==> config.mk <==
export PLATFORM = ihp-sg13g2
export DESIGN_NAME = neo_frame_ctrl
export DESIGN_NICKNAME = d
export VERILOG_FILES = /design/src/rtl/neo_frame_ctrl.sv
export SDC_FILE = /design/constraint.sdc
export NUM_CORES = 1
export LEC_CHECK = 0
export BUFFER_PORTS_ARGS = -buffer_cell sg13g2_buf_2
export CELL_PAD_IN_SITES_DETAIL_PLACEMENT = 1
export CELL_PAD_IN_SITES_GLOBAL_PLACEMENT = 1
export CORE_MARGIN = 22
export CORE_UTILIZATION = 45
export DETAILED_ROUTE_END_ITERATION = 10
export PLACE_DENSITY_LB_ADDON = 0.1
export REMOVE_ABC_BUFFERS = 1
export SYNTH_ARGS = -nofsm -noshare
export SYNTH_HDL_FRONTEND = slang
export SYNTH_SLANG_ARGS = --single-unit
==> constraint.sdc <==
create_clock -name Clk -period 1.3 [get_ports Clk]
set_input_delay 0 -clock Clk [delete_from_list [all_inputs] [get_ports Clk]]
set_output_delay 0 -clock Clk [all_outputs]
set_load 0.01 [all_outputs]
==> src/rtl/neo_frame_ctrl.sv <==
// Frame sequencer for the NEO datapath: start/busy/done wrapper around read, shift and write-back strobes.
// Optional build macro NEO_ZERO_EDGE_EN: write zeros (edge_zero) into the first and last result slots.
module neo_frame_ctrl #(
  parameter int M        = 16,
  parameter int RD_LAT   = 1,
  parameter int PIPE_LAT = 2
) (
  input  logic                 Clk,
  input  logic                 reset,
  input  logic                 start,
  input  logic [$clog2(M):0]   frame_len,
  input  logic                 abort,
  output logic                 mem_re,
  output logic [$clog2(M)-1:0] raddr,
  output logic                 shift_en,
  output logic                 mem_we,
  output logic [$clog2(M)-1:0] waddr,
  output logic                 edge_zero,
  output logic                 busy,
  output logic                 done,
  output logic                 err
);

  localparam int AW = $clog2(M);
  localparam int LW = AW + 1;
  localparam int N  = RD_LAT + PIPE_LAT + 1;

  typedef enum logic [1:0] {IDLE, RUN, DONE} state_t;

  state_t          r_state;
  logic [LW-1:0]   r_len;
  logic [N-2:0]    r_vld;
  logic [N-2:0]    r_lst;
  logic [AW-1:0]   r_wcnt;
  logic            r_slotVld;
  logic            r_slotLast;

  logic            w_lenOk;
  logic            w_rdLast;
  logic [N-1:0]    w_vldLine;
  logic [N-1:0]    w_lstLine;
  logic            w_slotIn;
  logic            w_slotLastIn;
  logic            w_interior;
  logic            w_we;
  logic            w_ez;

  assign w_lenOk      = (frame_len >= LW'(3)) && (frame_len <= LW'(M));
  assign w_rdLast     = mem_re && ({1'b0, raddr} == (r_len - LW'(1)));
  // Tap j of each line is the read strobe (or its last-sample tag) delayed j cycles.
  assign w_vldLine    = {r_vld, mem_re};
  assign w_lstLine    = {r_lst, w_rdLast};
  assign w_slotIn     = w_vldLine[N-1];
  assign w_slotLastIn = w_lstLine[N-1];
  assign w_interior   = (r_wcnt != '0) && !w_slotLastIn;

`ifdef NEO_ZERO_EDGE_EN
  assign w_we = w_slotIn;
  assign w_ez = w_slotIn && !w_interior;
`else
  assign w_we = w_slotIn && w_interior;
  assign w_ez = 1'b0;
`endif

  always_ff @(posedge Clk or posedge reset) begin
    if (reset) begin
      r_state    <= IDLE;
      r_len      <= '0;
      r_vld      <= '0;
      r_lst      <= '0;
      r_wcnt     <= '0;
      r_slotVld  <= 1'b0;
      r_slotLast <= 1'b0;
      mem_re     <= 1'b0;
      raddr      <= '0;
      shift_en   <= 1'b0;
      mem_we     <= 1'b0;
      waddr      <= '0;
      edge_zero  <= 1'b0;
      busy       <= 1'b0;
      done       <= 1'b0;
      err        <= 1'b0;
    end else begin
      case (r_state)
        IDLE: begin
          done <= 1'b0;
          err  <= 1'b0;
          if (start) begin
            r_len <= frame_len;
            if (w_lenOk) begin
              r_state <= RUN;
              busy    <= 1'b1;
              mem_re  <= 1'b1;
              raddr   <= '0;
              r_wcnt  <= '0;
            end else begin
              r_state <= DONE;
              done    <= 1'b1;
              err     <= 1'b1;
            end
          end
        end
        RUN: begin
          if (abort) begin
            r_state    <= IDLE;
            busy       <= 1'b0;
            mem_re     <= 1'b0;
            raddr      <= '0;
            shift_en   <= 1'b0;
            mem_we     <= 1'b0;
            waddr      <= '0;
            edge_zero  <= 1'b0;
            r_vld      <= '0;
            r_lst      <= '0;
            r_wcnt     <= '0;
            r_slotVld  <= 1'b0;
            r_slotLast <= 1'b0;
          end else begin
            if (w_rdLast) begin
              mem_re <= 1'b0;
              raddr  <= '0;
            end else if (mem_re) begin
              raddr <= raddr + AW'(1);
            end
            r_vld      <= {r_vld[N-3:0], mem_re};
            r_lst      <= {r_lst[N-3:0], w_rdLast};
            shift_en   <= w_vldLine[RD_LAT-1];
            r_slotVld  <= w_slotIn;
            r_slotLast <= w_slotLastIn;
            mem_we     <= w_we;
            edge_zero  <= w_ez;
            waddr      <= w_slotIn ? r_wcnt : '0;
            if (w_slotIn) r_wcnt <= r_wcnt + AW'(1);
            // The pipeline has drained once the last slot has been presented.
            if (r_slotVld && r_slotLast) begin
              r_state <= DONE;
              busy    <= 1'b0;
              done    <= 1'b1;
            end
          end
        end
        DONE: begin
          done    <= 1'b0;
          err     <= 1'b0;
          r_state <= IDLE;
        end
        default: r_state <= IDLE;
      endcase
    end
  end

endmodule

==> ihp-sg13g2_excerpts/config.mk <==
# Excerpt of ihp-sg13g2/config.mk
# The design's config.mk overrides what is set with ?=.
export DONT_USE_CELLS += \
sg13g2_lgcp_1 \
sg13g2_sighold \
sg13g2_slgcp_1 \
sg13g2_dfrbp_2
export MIN_ROUTING_LAYER    ?= Metal2
export MAX_ROUTING_LAYER    ?= Metal5
==> ihp-sg13g2_excerpts/tech.lef <==
# Excerpt of ihp-sg13g2/lef/sg13g2_tech.lef
LAYER Metal1
  TYPE ROUTING ;
  DIRECTION HORIZONTAL ;
  PITCH 0.42 ;
  WIDTH 0.16 ;
END Metal1
LAYER Metal2
  TYPE ROUTING ;
  DIRECTION VERTICAL ;
  PITCH 0.48 ;
  WIDTH 0.20 ;
END Metal2
LAYER Metal3
  TYPE ROUTING ;
  DIRECTION HORIZONTAL ;
  PITCH 0.42 ;
  WIDTH 0.20 ;
END Metal3
LAYER Metal4
  TYPE ROUTING ;
  DIRECTION VERTICAL ;
  PITCH 0.48 ;
  WIDTH 0.20 ;
END Metal4
LAYER Metal5
  TYPE ROUTING ;
  DIRECTION HORIZONTAL ;
  PITCH 0.42 ;
  WIDTH 0.20 ;
END Metal5
# Excerpt of ihp-sg13g2/lef/sg13g2_stdcell.lef
SITE CoreSite
  CLASS CORE ;
  SIZE 0.48 BY 3.78 ;
END CoreSite
==> ihp-sg13g2_excerpts/setRC.tcl <==
# Excerpt of ihp-sg13g2/setRC.tcl
# Resistance in kohm and capacitance in pF, per um of wire. Final timing uses extracted values instead.
set_layer_rc -layer Metal2 -resistance 2.53519E-03 -capacitance 1.69121E-04
set_layer_rc -layer Metal3 -resistance 1.54329E-03 -capacitance 1.82832E-04
set_layer_rc -layer Metal4 -resistance 6.31424E-04 -capacitance 1.66454E-04
set_layer_rc -layer Metal5 -resistance 6.84051E-04 -capacitance 8.57431E-05
set_wire_rc -signal -resistance 2.07259E-03 -capacitance 1.73072E-04
set_wire_rc -clock -resistance 2.48603E-03 -capacitance 1.44812E-04
==> ihp-sg13g2_excerpts/cells.lib <==
/* Parts of the Liberty data used for synthesis and timing (excerpt, values as in the source). It
   holds, for a selection of cell families, the type with the most total area after synthesis of the
   first run. It also covers part of the worst setup path after layout of the first run. Delay
   tables are given for some arcs of that path, cut to the rows and columns near its slews and
   loads. Other cells, attributes and tables are omitted. */
/* ihp-sg13g2/lib/sg13g2_stdcell_typ_1p20V_25C.lib */
library (sg13g2_stdcell_typ_1p20V_25C) {
  delay_model : table_lookup;
  capacitive_load_unit (1,pf);
  leakage_power_unit : "1pW";
  time_unit : "1ns";
  voltage_unit : "1V";
  input_threshold_pct_fall : 50;
  input_threshold_pct_rise : 50;
  nom_temperature : 25;
  nom_voltage : 1.2;
  output_threshold_pct_fall : 50;
  output_threshold_pct_rise : 50;
  slew_lower_threshold_pct_fall : 20;
  slew_lower_threshold_pct_rise : 20;
  slew_upper_threshold_pct_fall : 80;
  slew_upper_threshold_pct_rise : 80;
  operating_conditions (sg13g2_stdcell_typ_1p20V_25C) {
    process : 1;
    temperature : 25;
    voltage : 1.2;
  }
  lu_table_template (TIMING_DELAY_7x7ds1) {
    variable_1 : input_net_transition;
    variable_2 : total_output_net_capacitance;
  }
  cell (sg13g2_a21oi_2) {
    area : 14.5152;
    pin (Y) {
      direction : "output";
      function : "!((A1*A2)+B1)";
      timing () {
        related_pin : "A1";
        timing_sense : negative_unate;
        timing_type : combinational;
        cell_rise (TIMING_DELAY_7x7ds1) {
          index_1 ("0.0966, 0.174, 0.3294");
          index_2 ("0.001, 0.0468");
          values ( \
            "0.0672979, 0.210893", \
            "0.0802396, 0.238021", \
            "0.0951889, 0.285704" \
          );
        }
      }
    }
    pin (A1) {
      direction : "input";
      capacitance : 0.00581304;
    }
    pin (A2) {
      direction : "input";
      capacitance : 0.00608028;
    }
    pin (B1) {
      direction : "input";
      capacitance : 0.00564011;
    }
  }
  cell (sg13g2_a22oi_1) {
    area : 10.8486;
    cell_leakage_power : 138.865;
    pin (Y) {
      direction : "output";
      function : "!((A1*A2)+(B1*B2))";
    }
    pin (A1) {
      direction : "input";
      capacitance : 0.00310361;
    }
    pin (A2) {
      direction : "input";
      capacitance : 0.00309569;
    }
    pin (B1) {
      direction : "input";
      capacitance : 0.00303787;
    }
    pin (B2) {
      direction : "input";
      capacitance : 0.00301539;
    }
  }
  cell (sg13g2_dfrbpq_1) {
    area : 48.9888;
    cell_leakage_power : 510.516;
    pin (Q) {
      direction : "output";
      function : "IQ";
    }
    pin (CLK) {
      direction : "input";
      capacitance : 0.00276968;
    }
    pin (D) {
      direction : "input";
      capacitance : 0.00141962;
    }
    pin (RESET_B) {
      direction : "input";
      capacitance : 0.00508666;
    }
    ff (IQ,IQN) {
      clear : "RESET_B'";
      clocked_on : "CLK";
      next_state : "D";
    }
  }
  cell (sg13g2_inv_1) {
    area : 5.4432;
    cell_leakage_power : 63.0032;
    pin (Y) {
      direction : "output";
      function : "!(A)";
    }
    pin (A) {
      direction : "input";
      capacitance : 0.00286745;
    }
  }
  cell (sg13g2_nand2_1) {
    area : 7.2576;
    cell_leakage_power : 81.2456;
    pin (Y) {
      direction : "output";
      function : "!(A*B)";
    }
    pin (A) {
      direction : "input";
      capacitance : 0.00288593;
    }
    pin (B) {
      direction : "input";
      capacitance : 0.00297812;
    }
  }
  cell (sg13g2_nor3_2) {
    area : 16.3296;
    pin (Y) {
      direction : "output";
      function : "!(A+B+C)";
      timing () {
        related_pin : "A";
        timing_sense : negative_unate;
        timing_type : combinational;
        cell_rise (TIMING_DELAY_7x7ds1) {
          index_1 ("0.0186, 0.0966, 0.174");
          index_2 ("0.001, 0.0468");
          values ( \
            "0.0698204, 0.274513", \
            "0.0948904, 0.301871", \
            "0.109775, 0.323608" \
          );
        }
      }
    }
    pin (A) {
      direction : "input";
      capacitance : 0.00575969;
    }
    pin (B) {
      direction : "input";
      capacitance : 0.0057518;
    }
    pin (C) {
      direction : "input";
      capacitance : 0.00557185;
    }
  }
  cell (sg13g2_o21ai_1) {
    area : 9.072;
    cell_leakage_power : 126.64;
    pin (Y) {
      direction : "output";
      function : "!((A1+A2)*B1)";
      timing () {
        related_pin : "A1";
        timing_sense : negative_unate;
        timing_type : combinational;
        cell_rise (TIMING_DELAY_7x7ds1) {
          index_1 ("0.0966, 0.174, 0.3294");
          index_2 ("0.001, 0.0234");
          values ( \
            "0.0953483, 0.256032", \
            "0.113884, 0.283765", \
            "0.14018, 0.334521" \
          );
        }
      }
    }
    pin (A1) {
      direction : "input";
      capacitance : 0.00337155;
    }
    pin (A2) {
      direction : "input";
      capacitance : 0.0033406;
    }
    pin (B1) {
      direction : "input";
      capacitance : 0.00320963;
    }
  }
  cell (sg13g2_or3_2) {
    area : 14.5152;
    pin (X) {
      direction : "output";
      function : "(A+B+C)";
      timing () {
        related_pin : "B";
        timing_sense : positive_unate;
        timing_type : combinational;
        cell_rise (TIMING_DELAY_7x7ds1) {
          index_1 ("0.0186, 0.0966, 0.174, 0.3294");
          index_2 ("0.001, 0.0468, 0.078");
          values ( \
            "0.0716314, 0.144239, 0.187948", \
            "0.114122, 0.187619, 0.231351", \
            "0.143737, 0.219537, 0.263175", \
            "0.187132, 0.267618, 0.311105" \
          );
        }
      }
    }
    pin (A) {
      direction : "input";
      capacitance : 0.00258569;
    }
    pin (B) {
      direction : "input";
      capacitance : 0.00252154;
    }
    pin (C) {
      direction : "input";
      capacitance : 0.00239671;
    }
  }
}
# Cells and area after synthesis of the first run, for the excerpt's cell types
synth_cells_by_type:
  columns: ["lib_cell", "count", "total_area_um2"]
  rows:
  - ["dfrbpq_1", 32, 1567.6]
  - ["a22oi_1", 17, 184.4]
  - ["o21ai_1", 15, 136.1]
  - ["inv_1", 18, 98.0]
  - ["nand2_1", 13, 94.3]
  - ["nor3_2", 1, 16.3]
  - ["a21oi_2", 1, 14.5]
  - ["or3_2", 1, 14.5]
  - ["other types (19)", 64, 651.4]
  - ["all cells", 162, 2777.2]

# Cell delays on the worst setup path of the routed design of the first run
# Extracted parasitics: loads include the wires, and delays are computed at the effective capacitance, not at the whole load.
layout_launch:
  kind: "register -> register"
  launch_clock_arrival_ns: 0.2188
layout_path_arcs:
  columns: ["lib_cell", "arc", "edge_in_out", "wire_delay_in_ns", "in_slew_ns", "output_load_pF", "arc_delay_ns"]
  rows:
  - ["dfrbpq_1", "CLK->Q", "rise->fall", 0.0000, 0.0379, 0.0193, 0.2083]
  - ["nor3_2", "A->Y", "fall->rise", 0.0002, 0.0670, 0.0150, 0.1485]
  - ["or3_2", "B->X", "rise->rise", 0.0002, 0.1309, 0.0036, 0.1315]
  - ["nand4_1", "C->Y", "rise->fall", 0.0000, 0.0270, 0.0130, 0.1778]
  - ["a21oi_2", "A1->Y", "fall->rise", 0.0001, 0.1723, 0.0074, 0.1019]
  - ["nand3b_1", "C->Y", "rise->fall", 0.0000, 0.0688, 0.0197, 0.1926]
  - ["o21ai_1", "A1->Y", "fall->rise", 0.0003, 0.1840, 0.0054, 0.1495]
layout_capture:
  t_arrival_ns: 1.3299
  required_time_ns: 1.3775
  slack_ns: 0.0476

==> results.cfg, run 1 <==
[routing]
vias_per_cell = 6.16
antenna_left = 0
routed_wl_um = 5570
route.metal3.wl_um = 2230
drt-wirelength-per-cell_um = 26.8
drtIter0Drc = 48
vias = 1282
routed-wl-metal4_um = 127
drtPass1Iterations = 5
wl_metal2_um = 3200
drc = 0

[hold_path]
whs_endpoint = r_state[1]$_DFFE_PP0P_
min_from = abort
worst_hold_path_type = in -> reg
min_path_cells = 4

[clock_network]
cts_root_buf = buf_4
insertion_delay_ps = 220
cts.sinks = 32
htree_levels = 3
clockBufferDepth = 2
cts_tree = done
numCtsBuffers = 9
clk_pin_slew_worst_paths_ps = 40

[synthesis]
synth_top_cells_by_area = dfrbpq_1 (56%), a22oi_1 (6.6%), o21ai_1 (4.9%)
netlist.area_leader.share_pct = 56.4
syn_area_sq_mm = 0.00278
yosysSeqAreaShare_pct = 56.4
synth_cell_type_count = 27
ys_ff_latch = 32
yosys_warnings = 1
synthXorXnorAreaFrac_pct = 1.57
synthCells = 162
muxShareOfSynthArea_pct = 3.33
syn_area_per_cell_sq_um = 17.1
synth_comb_area_leader = simple AND/OR/NAND/NOR gates
synth_top_area_cell = dfrbpq_1
yosys.area_share.simple_pct = 17.8
synth_compound_area_share_pct = 16.0

[critical_path]
regToRegSetupSlack_ps = 50
crit_path_max_fanout = 4
cpLargestDelayFamily = simple AND/OR/NAND/NOR gates
path_cells = nor3_2 -> or3_2 -> nand4_1 -> a21oi_2 -> nand3b_1 -> o21ai_1
worstReg2RegEnd = raddr[0]$_DFFE_PP0P_
start_kind = register
slowest_delay_ps = 210
rr_startpoint = r_len[2]$_DFFE_PP0P_
crit_type = reg -> reg
worstPathArrival_ps = 1330
cpMaxStageDelayCell = dfrbpq_1
cp.depth = 6
r2r.worst_path.cells = 6
cp_num_buf_inv = 0
crit_path_end_kind = register
cp.required_ps = 1380

[power_and_ir_drop]
irDropWorstVdd_v = 0.00465
power_uw = 2370
powerDensity_mw_per_mm2 = 725
p_leak_uw = 0.162

[cells_and_area]
most-common-layout-cells = dfrbpq_1 (31), buf_2 (22), inv_1 (18)
final_common_cell = dfrbpq_1
insertedDiodeCount = 0
drive_gt1_share_pct = 17.8
regArea_sq_mm = 0.00157
multi_input_area_sq_mm = 0.00108
syn_to_final_growth_pct = 17.5
nets = 219
fill_cells = 403
layout.cells.non_filler = 208
final_area_sq_mm = 0.00326

[placement]
place_ws_ps = 54.9
placedCellCount = 192
port-buffer-count = 22
dp_hpwl_um = 4210
gp_congestion = 0.487
dpl_cell_area_sq_mm = 0.00304

[floorplanning]
die_w_um = 123
num_rows = 20
start_util_pct = 47.0
tap_cells = 0
fp.dieArea_sq_mm = 0.0150
coreArea_sq_mm = 0.00591
ioPinCount = 24
die_height_um = 123

[sta]
max_freq_ghz = 0.798
worst_pin_slew_ps = 274
slew_headroom_pct = 89.1
worst_slack_ps = 47.6
finalClockSkew_ps = 3.98
drv_fanout = 0
fin_crit_sh_pct = 96.3
final_max_slew_viol_count = 0
final-hold-violation-count = 0
min_period_ps = 1250
setup_violations = 0

[grt]
grt_max_degree = 9
grtUsageTotal_pct = 5.35
grt_pass1_wl_um = 8870
grt_pass1_vias = 1356
antenna_found_initial = 0
grt_remaining_overflow = 0

[outcome]
status = complete, no violations

[job]
maxCapViolCount = 0
[Yosys cell counts]
| cell | n |
|---|---|
| a21o_1 | 3 |
| a21oi_1 | 8 |
| a21oi_2 | 1 |
| a22oi_1 | 17 |
| and2_1 | 3 |
| buf_1 | 4 |
| dfrbpq_1 | 32 |
| inv_1 | 18 |
| mux2_1 | 4 |
| mux2_2 | 1 |
| nand2_1 | 13 |
| nand2b_1 | 4 |
| nand2b_2 | 1 |
| nand3_1 | 3 |
| nand3b_1 | 2 |
| nand4_1 | 2 |
| nor2_1 | 11 |
| nor2b_1 | 7 |
| nor3_1 | 2 |
| nor3_2 | 1 |
| nor4_1 | 2 |
| o21ai_1 | 15 |
| or2_1 | 2 |
| or3_2 | 1 |
| or4_1 | 1 |
| tielo | 1 |
| xnor2_1 | 3 |
[worst max-delay path by stage]
| stage | from | endpoint | slack [ps] |
|---|---|---|---|
| 2_1_floorplan | r_state[0]$_DFFE_PP0P_ | done$_DFFE_PP0P_ | 140 |
| 3_3_place_gp | r_len[1]$_DFFE_PP0P_ | raddr[2]$_DFFE_PP0P_ | 200 |
| 3_5_place_dp | r_len[1]$_DFFE_PP0P_ | raddr[0]$_DFFE_PP0P_ | 50 |
| 4_1_cts | r_len[1]$_DFFE_PP0P_ | raddr[0]$_DFFE_PP0P_ | 20 |
| 5_1_grt | r_len[2]$_DFFE_PP0P_ | raddr[0]$_DFFE_PP0P_ | -30 |
| 6_report | r_len[2]$_DFFE_PP0P_ | raddr[0]$_DFFE_PP0P_ | 50 |
[state kept, by name, indices dropped and copies added (netlist names)]
register	flops
mem_re	1
r_vld	3
r_wcnt	4
raddr	4
r_lst	3
busy	1
r_slotVld	1
mem_we	1
done	1
waddr	4
r_state	2
r_len	5
err	1
r_slotLast	1
[power by group]
| group | internal, uW | switching, uW | total, uW |
|---|---|---|---|
| registers | 1500 | 77.6 | 1570 |
| logic | 154 | 164 | 318 |
| clock network | 252 | 222 | 475 |
| total | 1900 | 464 | 2370 |
[worst min-delay path: cells and delay by family]
kind | cells | cell delay, ps
AOI/OAI and AO/OA | 1 | 70
buffers and inverters | 1 | 70
and+or+nand+nor | 2 | 80
[kinds of logic after synthesis]
kind of cell	count (synthesis)
other	1
AND/OR/NAND/NOR	55
buffers and inverters	22
multiplexers	5
flip-flops	32
AO/OA/AOI/OAI	44
XOR/XNOR	3
[repair_timing]
action                                  in CTS  in global routing
setup buffers                                0                  2
gates resized for setup                      0                  1
hold buffers                                 5                  0
endpoints found under the hold margin        5                  0
endpoints found under the setup margin       0                  3
[layout make-up]
type,instances,share of cell area [%]
clock buffer,9,4.00
sequential,32,48.1
inverter,18,3.00
tie,1,0.222
multi-input combinational,107,33.0
timing repair buffer,41,11.7
[metal layers]
metal | up-vias | part of all wire (%) | GRT usage (%)
Metal5 | - | 0.13 | 0
Metal1 | 679 | - | -
Metal2 | 581 | 57 | 14.5
Metal3 | 19 | 40 | 7.73
Metal4 | 3 | 2.3 | 0
[per-stage QoR]
stage | setup TNS (ps) | utilization (%) | hold slack, ps
after CTS | 0 | 54.9 | 19.1
after global placement | 0 | 51.3 | 176
after global routing | -35.4 | 55.2 | 25.7
after detailed placement | 0 | 51.3 | 183
final | 0 | 55.2 | 25.9
after floorplan | 0 | - | 95.6
No activity file was read; power rests on OpenSTA's default activity.
==> run 2: changes to the inputs <==
Clock period 1.3 ns to 1.4 ns, I/O delays scaled along.
==> run 2 against run 1 <==
- register-to-register slack better by 120 ps
- final area shrank 1.1%
- count of clock-buffer cells in the layout unchanged
- global-route usage fell by 0.053 points
- final cell count decreased by 2.4%
- combinational power is 9.4% lower
- worst setup slack better by 120 ps
- clock power is 6.3% lower
- sequential share of layout area is 0.46 points higher
- hold slack improved by 5.4 ps
- critical path depth did not move
- first-iteration DRC count up 23%
- critical endpoint unchanged
- largest cell class unchanged
- largest power group unchanged
==> results.cfg, run 2 (synthesis gave the netlist of run 1 again) <==
[outcome]
status = complete, no violations

[critical_path]
crit_path_max_fanout = 4
regToRegSetupSlack_ps = 170
crit_path_end = raddr[0]$_DFFE_PP0P_
cpMaxStageDelayCell = dfrbpq_1
setup.worst_path.start = r_len[1]$_DFFE_PP0P_
crit_path_end_kind = register
start_kind = register
cp.required_ps = 1480
cp_num_buf_inv = 0
r2r.worst_path.cells = 6
worstReg2RegEnd = raddr[0]$_DFFE_PP0P_
cpLargestDelayFamily = simple AND/OR/NAND/NOR gates
cp.depth = 6
crit_type = reg -> reg
slowest_delay_ps = 210
path_cells = nor3_2 -> or4_1 -> nand4_1 -> a21oi_2 -> nand3b_1 -> o21ai_1
worstPathArrival_ps = 1310
rr_startpoint = r_len[1]$_DFFE_PP0P_

[routing]
drtIter0Drc = 59
antenna_left = 0
routed_wl_um = 5500
wl_metal2_um = 3140
drtPass1Iterations = 4
route.metal3.wl_um = 2320
vias = 1242
drt-wirelength-per-cell_um = 27.1
drc = 0
routed-wl-metal4_um = 33
vias_per_cell = 6.12

[grt]
grt_max_degree = 9
antenna_found_initial = 0
grt_pass1_wl_um = 8720
grt_pass1_vias = 1361
grtUsageTotal_pct = 5.29
grt_remaining_overflow = 0

[sta]
worst_pin_slew_ps = 350
max_freq_ghz = 0.812
setup_violations = 0
final_max_slew_viol_count = 0
worst_slack_ps = 169
rsz0062_at_grt = false
final-hold-violation-count = 0
slew_headroom_pct = 86.1
fin_crit_sh_pct = 87.9
finalClockSkew_ps = 6.24
finalSetupTns_ps = 0
drv_fanout = 0
min_period_ps = 1230

[cells_and_area]
final_common_cell = dfrbpq_1
largest_register_ffs = 5
insertedDiodeCount = 0
drive_gt1_share_pct = 18.2
largest_register = r_len
syn_to_final_growth_pct = 16.3
nets = 214
most-common-layout-cells = dfrbpq_1 (32), buf_2 (22), inv_1 (18)

[clock_network]
insertion_delay_ps = 220
numCtsBuffers = 9
clockBufferDepth = 2
htree_levels = 3
cts.sinks = 32
postCtsSetupBuffers = 0
clk_pin_slew_worst_paths_ps = 40
cts_root_buf = buf_4
cts_tree = done

[hold_path]
worst_hold_path_type = in -> reg

[placement]
port-buffer-count = 22
gp_congestion = 0.490
place_ws_ps = 169
dp_hpwl_um = 4130

[power_and_ir_drop]
p_leak_uw = 0.164
powerDensity_mw_per_mm2 = 680
irDropWorstVdd_v = 0.0118

[floorplanning]
die_height_um = 123
die_w_um = 123
ioPinCount = 24
start_util_pct = 47.0
tap_cells = 0
fp.dieArea_sq_mm = 0.0150
coreArea_sq_mm = 0.00591
num_rows = 20

[job]
maxCapViolCount = 0
[run 2: cell count changes in the layout (fill, tap and decap cells not counted)]
cell,previous run,this run
dfrbpq_1,31,32
nor2b_2,0,1
nor2b_1,7,6
dfrbpq_2,1,0
buf_1,14,9
[run 2: what timing repair did]
item                                    in CTS  in global routing
gates resized for setup                      0                  1
hold buffers                                 5                  0
endpoints found under the setup margin       0                  1
endpoints found under the hold margin        5                  0
[run 2: layout make-up]
cell class,instances,area [sq um]
Clock buffer,9,131
Fill cell,405,2690
Inverter,18,98.0
Multi-Input combinational cell,107,1080
Sequential cell,32,1570
Tie cell,1,7.26
Timing Repair Buffer,36,347
[run 2: how the worst min path moves through the flow]
stage	from	endpoint	depth (start not counted)
3_3_place_gp	frame_len[3]	r_len[3]$_DFFE_PP0P_	3
3_5_place_dp	frame_len[3]	r_len[3]$_DFFE_PP0P_	3
2_1_floorplan	frame_len[3]	r_len[3]$_DFFE_PP0P_	2
4_1_cts	abort	r_state[1]$_DFFE_PP0P_	4
6_report	abort	r_state[1]$_DFFE_PP0P_	4
5_1_grt	abort	r_state[1]$_DFFE_PP0P_	4
[run 2: through the flow]
| stage | area [sq um] | cells | util [%] | total power, uW | hold WS [ps] |
|---|---|---|---|---|---|
| after floorplan | 2750 | 158 | - | 1640 | 95.6 |
| after global placement | 3010 | 189 | 51.0 | 1740 | 178 |
| after detailed placement | 3010 | 189 | 51.0 | 1760 | 204 |
| after CTS | 3230 | 203 | 54.5 | 2210 | 25.0 |
| after global routing | 3230 | 203 | 54.6 | 2290 | 36.2 |
| final | 3230 | 203 | 54.6 | 2200 | 31.3 |
[run 2: power by group]
group / switching, uW / total [uW] / internal [uW]
Combinational: 149 / 288 / 139
Clock: 211 / 445 / 235
Sequential: 74.4 / 1460 / 1390
[run 2: tightest hold or removal path: stages]
cell and delay (ps):
buf_2 70, nor2b_1 40, a22oi_1 70, nor2_1 40
[run 2: layer usage]
metal	part of all wire, %	global-route usage [%]	up-vias
Metal5	0	0	-
Metal4	0.60	0	0
Metal1	-	-	663
Metal2	57	14.0	571
Metal3	42	7.96	8
==> run 3: changes to the inputs <==
Settings changed: CAP_MARGIN from default to 20, CORE_UTILIZATION 45 to 48.
Clock period 1.4 ns to 1.5 ns, I/O delays scaled along.
==> run 3 against run 2 <==
- combinational power down 5%
- final area is 0.34% lower
- via count up 1.4%
- non-clock buffer count decreased by 1
- critical path type unchanged
- power is 6.5% lower
- sequential power fell by 7%
- largest cell class unchanged
- register-to-register slack improved by 40 ps
- global-route usage rose by 0.49 points
- hold slack improved by 27 ps
==> results.cfg, run 3 (synthesis gave the netlist of run 1 again) <==
[critical_path]
setup.worst_path.start = r_state[0]$_DFFE_PP0P_
worstPathArrival_ps = 1370
crit_type = reg -> reg
worstReg2RegEnd = r_wcnt[0]$_DFFE_PP0P_
start_kind = register
crit_path_max_fanout = 8
r2r.worst_path.cells = 5
regToRegSetupSlack_ps = 210
rr_startpoint = r_state[0]$_DFFE_PP0P_
crit_path_end_kind = register
cp.required_ps = 1590

[floorplanning]
num_rows = 19
die_w_um = 120
fp.dieArea_sq_mm = 0.0144
ioPinCount = 24
tap_cells = 0
die_height_um = 120
start_util_pct = 51.0
coreArea_sq_mm = 0.00545

[hold_path]
min_path_cells = 4
worst_hold_path_type = in -> reg
min_from = abort
whs_endpoint = r_state[1]$_DFFE_PP0P_

[clock_network]
postCtsResizedCells = 0
postCtsSetupBuffers = 0
insertion_delay_ps = 220
cts_tree = done
clk_pin_slew_worst_paths_ps = 40
htree_levels = 3
numCtsBuffers = 9
cts_root_buf = buf_4
cts.sinks = 32
clockBufferDepth = 2

[sta]
fin_crit_sh_pct = 85.7
finalSetupTns_ps = 0
slew_headroom_pct = 83.8
worst_pin_slew_ps = 406
final-hold-violation-count = 0
drv_fanout = 0
setup_violations = 0
rsz0062_at_grt = false
min_period_ps = 1290
worst_slack_ps = 214
finalClockSkew_ps = 5.53
final_max_slew_viol_count = 0
max_freq_ghz = 0.778

[routing]
antenna_left = 0
vias_per_cell = 6.23
routed-wl-metal4_um = 102
drc = 0
routed_wl_um = 5630
vias = 1259
route.metal3.wl_um = 2380
wl_metal2_um = 3140
drt-wirelength-per-cell_um = 27.9
drtPass1Iterations = 4
drtIter0Drc = 76

[cells_and_area]
largest_register_ffs = 5
nets = 213
largest_register = r_len
final_common_cell = dfrbpq_1
most-common-layout-cells = dfrbpq_1 (32), buf_2 (22), inv_1 (18)
drive_gt1_share_pct = 17.8
insertedDiodeCount = 0
syn_to_final_growth_pct = 15.9
layout.cells.non_filler = 202

[power_and_ir_drop]
p_leak_uw = 0.133
powerDensity_mw_per_mm2 = 638
irDropWorstVdd_v = 0.00623

[grt]
grt_pass1_vias = 1417
grt_max_degree = 9
grt_pass1_wl_um = 9140
antenna_found_initial = 0
grt_remaining_overflow = 0
grtUsageTotal_pct = 5.78

[outcome]
status = complete, no violations

[placement]
dp_hpwl_um = 4240
gp_congestion = 0.489
port-buffer-count = 22
placedCellCount = 188
place_ws_ps = 252

[job]
maxCapViolCount = 0
[run 3: area by class of cell]
| cell class | count | area [sq um] |
|---|---|---|
| fillers | 376 | 2230 |
| inverters | 18 | 98.0 |
| multi-input cells | 107 | 1080 |
| tie cells | 1 | 7.26 |
| clock buffers | 9 | 131 |
| flip-flops and latches | 32 | 1570 |
| repair buffers | 35 | 339 |
[run 3: worst max path at each step]
| stage | end | slack [ps] |
|---|---|---|
| after detailed placement | r_wcnt[0]$_DFFE_PP0P_ | 250 |
| after CTS | waddr[1]$_DFFE_PP0P_ | 190 |
| after global placement | waddr[2]$_DFFE_PP0P_ | 290 |
| after floorplan | done$_DFFE_PP0P_ | 340 |
| after global routing | waddr[1]$_DFFE_PP0P_ | 80 |
| final | r_wcnt[0]$_DFFE_PP0P_ | 210 |
[run 3: routing by layer]
metal	GRT usage, %	share of wire [%]
Metal2	14.8	56
Metal3	8.87	42
Metal4	0.235	1.8
Metal5	0	0.16
[run 3: per-stage QoR]
step / hold WS [ps] / power [uW] / util, % / area [sq um]
2_1_floorplan: 95.6 / 1530 / - / 2750
3_3_place_gp: 176 / 1620 / 55.2 / 3010
3_5_place_dp: 191 / 1640 / 55.2 / 3010
4_1_cts: 0.0857 / 2070 / 58.8 / 3200
5_1_grt: 67.6 / 2140 / 59.1 / 3220
6_report: 58.2 / 2050 / 59.1 / 3220
[run 3: power by group]
part / switching, uW / total, uW / internal, uW
clock network: 195 / 414 / 219
logic: 146 / 275 / 128
registers: 69.1 / 1360 / 1300
total: 411 / 2050 / 1640
[run 3: critical path, stage by stage (launching register included)]
cell and delay [ps]:
dfrbpq_1 260, nor2b_1 240, nand2b_2 210, nor2_1 280, nor2_1 90, a21oi_1 70
[run 3: timing repair]
item,CTS,global route
hold buffers,4,1
endpoints found under the hold margin,4,1
setup endpoints to repair,0,0
